**src/rtl/alu.sv**
```systemverilog
// alu: bit-serial 1-bit ALU slice; operands stream LSB first, one state bit
// carries carry/borrow/compare/mismatch/delay information between positions.
module alu (
    input  logic       reclk,
    input  logic       rst,
    input  logic       ain,
    input  logic       bin,
    input  logic [2:0] op,
    output logic       aluout,
    output logic       regout
);
    logic r_q, r_d, x, g;
    assign x = ain ^ bin;
    assign g = (ain & ~bin) | (~x & r_q);
    assign regout = r_q;
    always_comb begin
        aluout = 1'b0;
        r_d    = 1'b0;
        case (op)
            3'b000: begin aluout = x ^ r_q; r_d = (ain & bin) | (ain & r_q) | (bin & r_q); end
            3'b001: begin aluout = x ^ r_q; r_d = (~ain & bin) | (~x & r_q); end
            3'b010: aluout = ain & bin;
            3'b011: aluout = ain | bin;
            3'b100: aluout = x;
            3'b101: begin aluout = g; r_d = g; end
            3'b110: begin aluout = ~(r_q | x); r_d = r_q | x; end
            default: begin aluout = r_q; r_d = ain; end
        endcase
    end
    always_ff @(posedge reclk or negedge rst)
        if (!rst) r_q <= 1'b0;
        else      r_q <= r_d;
endmodule

```
**config.mk**
```make
export PLATFORM = ihp-sg13g2
export DESIGN_NAME = alu
export DESIGN_NICKNAME = d
export VERILOG_FILES = /design/src/rtl/alu.sv
export SDC_FILE = /design/constraint.sdc
export NUM_CORES = 1
export LEC_CHECK = 0
export ABC_CLOCK_PERIOD_IN_PS = 900
export BUFFER_PORTS_ARGS = -buffer_cell sg13g2_buf_2
export CORE_AREA = 20 20 83 86
export CTS_CLUSTER_SIZE = 4
export DETAILED_ROUTE_END_ITERATION = 8
export DIE_AREA = 0 0 103 106
export GPL_ROUTABILITY_DRIVEN = 1
export GPL_TIMING_DRIVEN = 1
export HOLD_SLACK_MARGIN = 0.05
export SLEW_MARGIN = 15
export SYNTH_ARGS = -nofsm -noshare
export SYNTH_HDL_FRONTEND = slang
export SYNTH_SLANG_ARGS = --single-unit
```
**constraint.sdc**
```tcl
create_clock -name reclk -period 0.9 [get_ports reclk]
set_input_delay 0.09 -clock reclk [delete_from_list [all_inputs] [get_ports reclk]]
set_output_delay 0.09 -clock reclk [all_outputs]
set_load 0.05 [all_outputs]
```
## Word-level counts from Yosys, hierarchy flattened

Index checks and enable logic that the tools add are counted.

- Output and inout bits: 2
- Flip-flop bits (word level): 1
- Word-level logic and storage cells: 30
- Input bits: 7

- Reduce and logical (&&, ||, !) cells: 3
- Eq/ne operators: 6
- Bitwise logic cells: 18
- Muxes and demuxes: 2

Operators by type and width:

| operator | number |
|---|---|
| $eq A3 B3 Y1 const B | 3 |
| $and A1 B1 Y1 | 6 |
| $eq A3 B2 Y1 const B | 2 |
| $or A1 B1 Y1 | 6 |
| $pmux W1 S6 | 1 |
| $pmux W1 S5 | 1 |
| $not A1 Y1 | 4 |
| $eq A3 B1 Y1 const B | 1 |
| $logic_not A3 Y1 | 1 |
| $reduce_or A3 Y1 | 1 |
| $reduce_or A2 Y1 | 1 |
| $xor A1 B1 Y1 | 2 |

## Longest topological paths before layout

Gate-level depths: netlist of run 1.

- Depth in word-level cells: 5
- Gate-level depth with buffers: 5
- Depth with buffers taken out: 4

## Least setup slack after synthesis of run 1

OpenSTA, ideal clock, no wires.

- Kind: flip-flop to output port
- From: register r_q, in the netlist regout
- To: output aluout
- Stages on the path, launching flop included: 5
- Required time: 810 ps
- Data arrival time: 1074 ps
- Path slack: -264 ps
- Path buffers: 0
- Path through: dfrbpq_1 nand2b_1 a22oi_1 a21o_1 o21ai_1

- Word-level cells in the longest chain between the ends: 3
- Elaborated cells between the ends (all ways): 6
- Classes of those cells: 1 x mux; 5 x bitwise

Ends and longest elaborated chain:

| what | RTL line | RTL |
|---|---|---|
| start, declared | 12 | `logic r_q, r_d, x, g;` |
| start signal, assigned | 32 | `else r_q <= r_d;` |
| $and A1 B1 Y1 / $or A1 B1 Y1 (equally long branches) | 14, 26 |  |
| $or A1 B1 Y1 / $not A1 Y1 (equally long branches) | 14, 26 |  |
| $pmux W1 S6 * | 19 | `case (op)` |
| end, declared | 9 | `output logic aluout,` |

Mark *: on every way between the ends. The rest lies on a longest branch, timed or not.

## Worst setup path after layout of run 1

- From: input op[2]
- To: output aluout

- Word-level cells in the longest chain between the ends: 3
- Elaborated cells between the ends (all ways): 9
- Classes of those cells: 6 x eq/ne; 1 x mux; 2 x reduce/logical

Ends and longest elaborated chain:

| what | RTL line | RTL |
|---|---|---|
| start, declared | 8 | `input logic [2:0] op,` |
| $eq A3 B1 Y1 / $logic_not A3 Y1 (equally long branches) | 19 |  |
| $reduce_or A2 Y1 (no line) | - |  |
| $pmux W1 S6 * | 19 |  |

Marked as above.

==> results by group, run 1 <==
Power and ir drop
  – Seq pwr: 0.0753 mW
  – Power Total: ~0.19 mW
  – Comb pwr: approximately 0.11 mW
  – Share of power burned in registers: 0.401
  – PD cells: 372.8 nW/um^2
  – Share of power burned in combinational logic: 0.598
  – Psw: a little over 0.07 mW
  – Max VDD drop: around 0.0019 V
  – P_leak: ~210 nW
  – Sw Ratio: 0.3821
  – P_int: 0.1160 mW
  – Max power group: combinational logic

Outcome
  – Status: finished clean

STA
  – Final setup fails: 0
  – RSZ-0062 raised after global routing: false
  – Final Max Tran Viols: 0
  – Fin crit share: 0.9451
  – Clock skew: 0 ns
  – Final hold vios: 0
  – Max-fanout violation count: 0
  – Worst Tran Pin Value: 0.1506 ns
  – Maximum clock rate: between 1000 and 1500 MHz
  – Post-route setup slack: between 0.04 and 0.05 ns
  – Setup TNS: 0 ns
  – Worst slew margin: 0.9399
  – Final Critical Period: between 0.8 and 0.9 ns

Placed design
  – Worst slack, placed: slightly below 0.05 ns
  – Post-DP HPWL: just over 900 microns
  – PortBufs: 8
  – Dpl cell area: 499.0 sq um
  – Placed cells: 49
  – Routability Congestion: 0.4964

Final layout
  – Layout overhead on the synthesized area: 10.32%
  – Final net count: 58
  – Layout cell share with drive strength beyond 1: 0.2041
  – Final instance count without filler cells: roughly 50
  – Largest register FFs: 1
  – Ant diodes: 0
  – Post-route cell area: approximately 500 sq um

Yosys
  – Ys Warns: 1
  – Area contributors post-synth: dfrbpq_1 11%, buf_16 9.9%, o21ai_1 9.9%
  – Mapped Area: between 400 and 500 sq um
  – Syn_nets: 45
  – Register area share after synthesis: 0.1072
  – Syn_area_per_cell: about 12 sq um
  – Most used DFF post-synth: dfrbpq_1
  – Top cells by count, synth: 5 x o21ai_1, 4 x nor2_1, 3 x a22oi_1, 3 x and2_1, 3 x inv_1
  – Most frequent cell after synthesis: o21ai_1
  – Largest area contributor in the netlist: dfrbpq_1
  – Cell count after synthesis: 38
  – #FFs+latches synth: 1
  – Share of Yosys cell area claimed by the top area cell type: 0.1072
  – Count of different cell masters after synthesis: 20

Route
  – Metal4 wire length: ~2 microns
  – First-pass detailed-route iteration total: 4
  – Routed Metal2 length: roughly 450 microns
  – Post-detailed-route wirelength per cell: approximately 22 microns
  – Routed Wire Length: ~1.1 mm
  – DRC Markers: 0
  – Metal3 wire len: 642 microns
  – DR vias/cell: slightly above 6
  – 1st-iter DRT viols: 43
  – Vias: 302
  – Antenna viol nets, final: 0

CTS
  – Clock latency on the worst-skew pair: 0 ns
  – Worst-path clk slew: 0 ns

Die
  – Die area: 10920 sq um
  – Core ar.: 3774 sq um
  – Die Y: 106 microns
  – # rows: 16
  – Initial Util: 0.1212
  – IO Pins: 9
  – Die X-Extent: slightly above 100 microns
  – Number of tapcells: 0

Setup path
  – CP endpoint kind: output pin
  – CP max stage delay: about 0.15 ns
  – Crit path max-delay cell type: nor2b_1
  – Max FO, Critical Path: 6
  – Delay-heaviest family, CP: simple AND/OR/NAND/NOR gates
  – Critical path type: input pin to output pin
  – Setup crit start kind: input pin
  – Critical Path RT: 0.81 ns
  – Crit path buf inv count: 2
  – CP Data Arrival Time: between 0.7 and 0.8 ns
  – CP Cell Sequence: buf_2 -> nor2b_1 -> or4_1 -> nand4_1 -> o21ai_1 -> buf_4

Global routing
  – First-pass GRT wire length: 1.670 mm
  – Largest net degree at the start of global routing: 9
  – Total grt overflow: 0
  – Vias in the first global route: 295
  – GRT Resource Usage Total: 0.01291
  – Initial antenna violation count: 0

Worst hold path
  – Min-Delay Path Class: input pin to async pin

Job
  – MaxCap Viol Count: 0
[power groups by stage]
stage | Clock, mW | Combinational, mW | Sequential (mW)
2_1_floorplan | 0 | 0.0714 | 0.0829
3_3_place_gp | 0 | 0.105 | 0.0749
3_5_place_dp | 0 | 0.109 | 0.0748
4_1_cts | 0 | 0.109 | 0.0748
5_1_grt | 0 | 0.122 | 0.0756
[what timing repair did]
action | 4_1_cts | 5_1_grt
gates resized for setup | 0 | 1
hold buffers | 0 | 0
setup endpoints to repair | 0 | 1
setup buffers | 0 | 0
hold endpoints to repair | 0 | 0
[kinds of logic after synthesis]
| family | synth area share |
|---|---|
| multiplexers | 0.03969 |
| flip-flops | 0.1072 |
| AO/OA/AOI/OAI | 0.2776 |
| buffers and inverters | 0.1866 |
| AND/OR/NAND/NOR | 0.3890 |
[through the flow]
step                  util  hold WS [ns]
global placement    0.1322        0.2495
floorplan                -        0.1871
global route        0.1337        0.2508
finish              0.1337        0.2480
CTS                 0.1322        0.2490
detailed placement  0.1322        0.2490
[per-layer routing]
layer   share of wire  global-route usage
Metal4         0.0018                   0
Metal3           0.58             0.02600
Metal5              0                   0
Metal2           0.41             0.02529
[layout make-up]
cell class	count	area (sq um)
multi-input cells	32	323.0
repair buffers	13	114.3
fillers	289	3270
flip-flops and latches	1	50.80
inverters	3	16.33
[placed cells by master, fill, tap and decap left out]
cell type,netlist,routed
and2_1,3,3
o21ai_1,5,5
dfrbpq_2,0,1
nor4_1,2,2
a22oi_1,3,3
a21o_1,2,2
buf_2,0,7
or4_1,1,1
nor2_1,4,4
nor3_1,2,2
nor2b_1,2,2
inv_1,3,3
nand2_1,1,1
nand2b_1,2,2
buf_1,0,5
a221oi_1,1,1
buf_4,0,1
nand4_1,1,1
mux2_1,1,1
a21oi_1,1,1
nor2b_2,1,1
[worst reg2reg max path, stage by stage (launching register included)]
cell      delay, ns
dfrbpq_2       0.21
inv_1          0.06
buf_1          0.09
nor4_1         0.17
a221oi_1       0.07
o21ai_1        0.05
[worst paths after layout]
path,cells after the start,start,slack (ns),to
setup reg to reg,5,regout,0.11,regout
setup / recovery,6,op[2],0.05,aluout
hold / removal,1,rst,0.25,regout
min in group reclk,3,ain,0.38,regout
max in group asynchronous,1,rst,0.63,regout
hold reg to reg,5,regout,0.56,regout
Power figures use the tool's default switching activity.
==> inputs of run 2 (changes only) <==
--- a/config.mk
+++ b/config.mk
@@ -5,7 +5,7 @@
 export SDC_FILE = /design/constraint.sdc
 export NUM_CORES = 1
 export LEC_CHECK = 0
-export ABC_CLOCK_PERIOD_IN_PS = 900
+export ABC_CLOCK_PERIOD_IN_PS = 1000
 export BUFFER_PORTS_ARGS = -buffer_cell sg13g2_buf_2
 export CORE_AREA = 20 20 83 86
 export CTS_CLUSTER_SIZE = 4
==> constraint.sdc (replaced) <==
create_clock -name reclk -period 1 [get_ports reclk]
set_input_delay 0.1 -clock reclk [delete_from_list [all_inputs] [get_ports reclk]]
set_output_delay 0.1 -clock reclk [all_outputs]
set_load 0.05 [all_outputs]
==> run 2 against run 1 <==
Against the previous run:
- register-to-register slack improved by 0.15 ns
- largest power group unchanged
- worst setup slack improved by 0.046 ns
- core utilization fell by 0.14 points
- flip-flop and latch count did not move
- via count fell by 2.6%
- hold slack improved by 0.011 ns
- critical path type is now flip-flop to output pin
- clock skew did not move
- first-iteration DRC count fell by 42%
- sequential share of layout area rose by 0.11 points
- sequential power fell by 11%
- critical endpoint unchanged
==> results by group, run 2 (synthesis gave the netlist of run 1 again) <==
Route
  – Vias: a little under 300
  – Routed Wire Length: between 1 and 1.5 mm
  – DR vias/cell: ~6
  – 1st-iter DRT viols: 25
  – First-pass detailed-route iteration total: 4
  – DRC Markers: 0
  – Antenna viol nets, final: 0
  – Post-detailed-route wirelength per cell: ~22 microns

CTS
  – Worst-path clk slew: 0 ns
  – CTS Hold Buffers Added: 0
  – Post-CTS Setup Repair Bufs: 0
  – Clock latency on the worst-skew pair: 0 ns
  – Post-CTS sizing: 0

Power and ir drop
  – P_int: around 0.10 mW
  – Max power group: combinational logic
  – Comb pwr: slightly below 0.1 mW
  – Seq pwr: approximately 0.067 mW
  – Share of power burned in registers: 0.406
  – P_leak: 203.4 nW
  – Psw: roughly 0.064 mW
  – Max VDD drop: ~0.0015 V
  – Sw Ratio: 0.3836
  – PD cells: between 300 and 400 nW/um^2
  – Share of power burned in combinational logic: 0.593

STA
  – Final Max Tran Viols: 0
  – Maximum clock rate: 1105 MHz
  – Clock skew: 0 ns
  – Fin crit share: 0.9046
  – RSZ-0062 raised after global routing: false
  – Final setup fails: 0
  – Setup TNS: 0 ns
  – WHS: about 0.26 ns
  – Worst slew margin: 0.9414
  – Max-fanout violation count: 0
  – Post-route setup slack: around 0.095 ns
  – Final Critical Period: 0.9046 ns
  – Worst Tran Pin Value: around 0.15 ns
  – Final hold vios: 0

Global routing
  – Vias in the first global route: 301
  – GRT Resource Usage Total: 0.01339
  – Initial antenna violation count: 0
  – Largest net degree at the start of global routing: 9
  – Total grt overflow: 0
  – First-pass GRT wire length: approximately 1.7 mm

Final layout
  – Largest register FFs: 1
  – Layout cell share with drive strength beyond 1: 0.2041
  – Final core utilization: 0.1322
  – Commonest non-fill, non-tap cell in the layout: buf_2
  – Layout overhead on the synthesized area: 9.127%
  – Most frequent cells in the layout: 8 x buf_2, 5 x o21ai_1, 5 x buf_1
  – Ant diodes: 0
  – Final net count: between 50 and 60

Die
  – Core ar.: roughly 3800 sq um
  – Initial Util: 0.1212
  – # rows: 16
  – Number of tapcells: 0
  – IO Pins: 9
  – Die X-Extent: between 100 and 150 microns
  – Die Y: between 100 and 150 microns
  – Die area: about 11000 sq um

Worst hold path
  – Min-Delay Path Class: input pin to async pin

Placed design
  – Worst slack, placed: 0.1047 ns
  – PortBufs: 8
  – Post-DP HPWL: around 930 microns
  – Routability Congestion: 0.4944

Setup path
  – Reg-to-reg endpoint: regout
  – Critical Path RT: 0.90 ns
  – Worst-case reg-to-reg path depth: 5
  – CP Data Arrival Time: roughly 0.8 ns
  – Setup crit start kind: flip-flop
  – Worst r2r src: regout
  – Critical path type: flip-flop to output pin
  – Reg-to-reg slack, setup: roughly 0.26 ns
  – CP endpoint kind: output pin
  – Max FO, Critical Path: 8

Outcome
  – Status: finished clean

Job
  – MaxCap Viol Count: 0
## run 2: area by class of cell
| class | instances | area, sq um |
|---|---|---|
| Timing Repair Buffer | 13 | 108.9 |
| Sequential cell | 1 | 50.80 |
| Fill cell | 295 | 3275 |
| Multi-Input combinational cell | 32 | 323.0 |
| Inverter | 3 | 16.33 |
## run 2: power by group through the flow
stage,clock network (mW),registers [mW],logic (mW)
5_1_grt,0,0.0682,0.107
4_1_cts,0,0.0674,0.0983
3_5_place_dp,0,0.0674,0.0982
3_3_place_gp,0,0.0669,0.0961
2_1_floorplan,0,0.0746,0.0643
## run 2: worst max-delay path, cell delays in order (launching register included)
cell and delay, ns:
dfrbpq_2 0.21, buf_1 0.10, nor2_1 0.04, a22oi_1 0.09, nand4_1 0.13, o21ai_1 0.07
buf_2 0.17
## run 2: stage by stage
step / instances / cell area, sq um / power, mW
after floorplan: 38 / 459.0 / 0.1389
after global placement: 49 / 499.0 / 0.1630
after detailed placement: 49 / 499.0 / 0.1655
after CTS: 49 / 499.0 / 0.1657
after global routing: 49 / 499.0 / 0.1755
final: 49 / 499.0 / 0.1659
## run 2: routing by layer
metal   share of wire  wire, microns  GRT usage
Metal2           0.46            491    0.02989
Metal3           0.54            585    0.02436
Metal4              0              0          0
Metal5              0              0          0
## run 2: worst max-delay path by stage
stage	start	end
finish	regout	aluout
global route	regout	aluout
floorplan	regout	aluout
CTS	regout	aluout
global placement	regout	aluout
detailed placement	regout	aluout
==> inputs of run 3 (changes only) <==
--- a/config.mk
+++ b/config.mk
@@ -14,6 +14,7 @@
 export GPL_ROUTABILITY_DRIVEN = 1
 export GPL_TIMING_DRIVEN = 1
 export HOLD_SLACK_MARGIN = 0.05
+export MAX_ROUTING_LAYER = Metal4
 export SLEW_MARGIN = 15
 export SYNTH_ARGS = -nofsm -noshare
 export SYNTH_HDL_FRONTEND = slang
==> run 3 against run 2 <==
Against the previous run:
- final cell count unchanged
- register-to-register slack about the same
- combinational power increased by 0.4%
- sequential power about the same
- power increased by 0.38%
- hold slack unchanged
- first-iteration DRC count increased by 20%
- sequential share of layout area unchanged
- critical path type unchanged
- largest cell class unchanged
==> results by group, run 3 (synthesis gave the netlist of run 1 again) <==
Placed design
  – PortBufs: 8
  – Worst slack, placed: approximately 0.10 ns
  – Routability Congestion: roughly 0.61
  – Post-DP HPWL: about 930 microns

Route
  – DRC Markers: 0
  – Antenna viol nets, final: 0
  – Post-detailed-route wirelength per cell: 22.20 microns
  – Vias: 303
  – DR vias/cell: between 6 and 7
  – 1st-iter DRT viols: 30
  – Routed Wire Length: between 1 and 1.5 mm
  – First-pass detailed-route iteration total: 4

Die
  – Number of tapcells: 0
  – IO Pins: 9
  – Die X-Extent: around 100 microns
  – Die area: between 10000 and 15000 sq um
  – # rows: 16
  – Core ar.: 3774 sq um
  – Die Y: about 110 microns
  – Initial Util: 0.1212

CTS
  – Worst-path clk slew: 0 ns
  – CTS Hold Buffers Added: 0
  – Post-CTS sizing: 0
  – Clock latency on the worst-skew pair: 0 ns
  – Post-CTS Setup Repair Bufs: 0

STA
  – Worst slew margin: 0.9416
  – Final hold vios: 0
  – Final Critical Period: 0.9044 ns
  – Final setup fails: 0
  – Fin crit share: 0.9044
  – Worst Tran Pin Value: between 0.1 and 0.15 ns
  – Clock skew: 0 ns
  – Post-route setup slack: about 0.096 ns
  – Maximum clock rate: 1106 MHz
  – Final Max Tran Viols: 0
  – RSZ-0062 raised after global routing: false
  – Max-fanout violation count: 0

Global routing
  – GRT Resource Usage Total: 0.01881
  – Metal3 usage: 0.02436
  – Top Usage Layer GRT: Metal2
  – Metal2 usage: 0.02989
  – Metal4 usage: 0
  – Total grt overflow: 0
  – Vias in the first global route: approximately 300
  – Initial antenna violation count: 0
  – Largest net degree at the start of global routing: 9
  – First-pass GRT wire length: 1.728 mm

Setup path
  – Delay-heaviest family, CP: buffers and inverters
  – CP endpoint kind: output pin
  – Crit path max-delay cell type: dfrbpq_2
  – Critical Path RT: roughly 0.9 ns
  – Setup crit start kind: flip-flop
  – CP Cell Sequence: buf_1 -> nor2_1 -> a22oi_1 -> nand4_1 -> o21ai_1 -> buf_2
  – CP max stage delay: ~0.21 ns
  – CP Data Arrival Time: roughly 0.80 ns
  – Crit path buf inv count: 2
  – Critical path type: flip-flop to output pin
  – Max FO, Critical Path: 8

Power and ir drop
  – PD cells: approximately 330 nW/um^2
  – P_leak: just over 200 nW
  – Power Total: ~0.17 mW
  – Max power group: combinational logic
  – P_int: 0.1020 mW
  – Share of power burned in registers: 0.405
  – Seq pwr: 0.0675 mW
  – Sw Ratio: 0.3859
  – Comb pwr: 0.0988 mW
  – Psw: 0.06425 mW
  – Max VDD drop: about 0.0016 V
  – Share of power burned in combinational logic: 0.593

Final layout
  – Commonest non-fill, non-tap cell in the layout: buf_2
  – Largest register FFs: 1
  – Final net count: 58
  – Ant diodes: 0
  – Layout overhead on the synthesized area: 9.127%
  – Layout cell share with drive strength beyond 1: 0.2041
  – Most frequent cells in the layout: 8 x buf_2, 5 x o21ai_1, 5 x buf_1
  – Fillcell total: 295

Job
  – MaxCap Viol Count: 0

Outcome
  – Status: finished clean

Worst hold path
  – Min-Delay Path Class: input pin to async pin
==> run 3: final timing paths <==
check | slack (ns) | cells past startpoint | to | start
worst min-delay path | 0.26 | 1 | regout | rst
worst min register to register | 0.51 | 4 | regout | regout
worst max register to register | 0.26 | 5 | regout | regout
worst max-delay path | 0.1 | 6 | aluout | regout
max in group asynchronous | 0.72 | 1 | regout | rst
min in group reclk | 0.36 | 3 | regout | ain
==> run 3: cell type report <==
type / count / area [sq um] / area share
Inverter: 3 / 16.33 / 0.03273
Multi-Input combinational cell: 32 / 323.0 / 0.6473
Sequential cell: 1 / 50.80 / 0.1018
Timing Repair Buffer: 13 / 108.9 / 0.2182
==> run 3: worst register-to-register path, stage delays in order, from the launching register on <==
cell	delay [ns]
dfrbpq_2	0.21
buf_1	0.10
nor2_1	0.04
nor4_1	0.13
a21oi_1	0.06
o21ai_1	0.08
==> run 3: power groups by stage <==
stage | logic [mW] | clock network [mW] | registers (mW)
global route | 0.107 | 0 | 0.0682
floorplan | 0.0643 | 0 | 0.0746
detailed placement | 0.0982 | 0 | 0.0674
CTS | 0.0983 | 0 | 0.0674
global placement | 0.0961 | 0 | 0.0669
==> run 3: per-stage QoR <==
stage                TNS, ns  hold WS (ns)  instance area, sq um  utilization  std cells
global route               0        0.2629                 499.0       0.1322         49
finish                     0        0.2591                 499.0       0.1322         49
global placement           0        0.2598                 499.0       0.1322         49
detailed placement         0        0.2605                 499.0       0.1322         49
floorplan           -0.04673        0.1971                 459.0            -         38
CTS                        0        0.2607                 499.0       0.1322         49
==> run 3: metal layers <==
metal   share of wire  vias up  routed length [microns]
Metal1              -      160                        -
Metal2           0.45      141                      489
Metal3           0.55        2                      593
Metal4         0.0046        0                        5
Metal5              0        -                        0
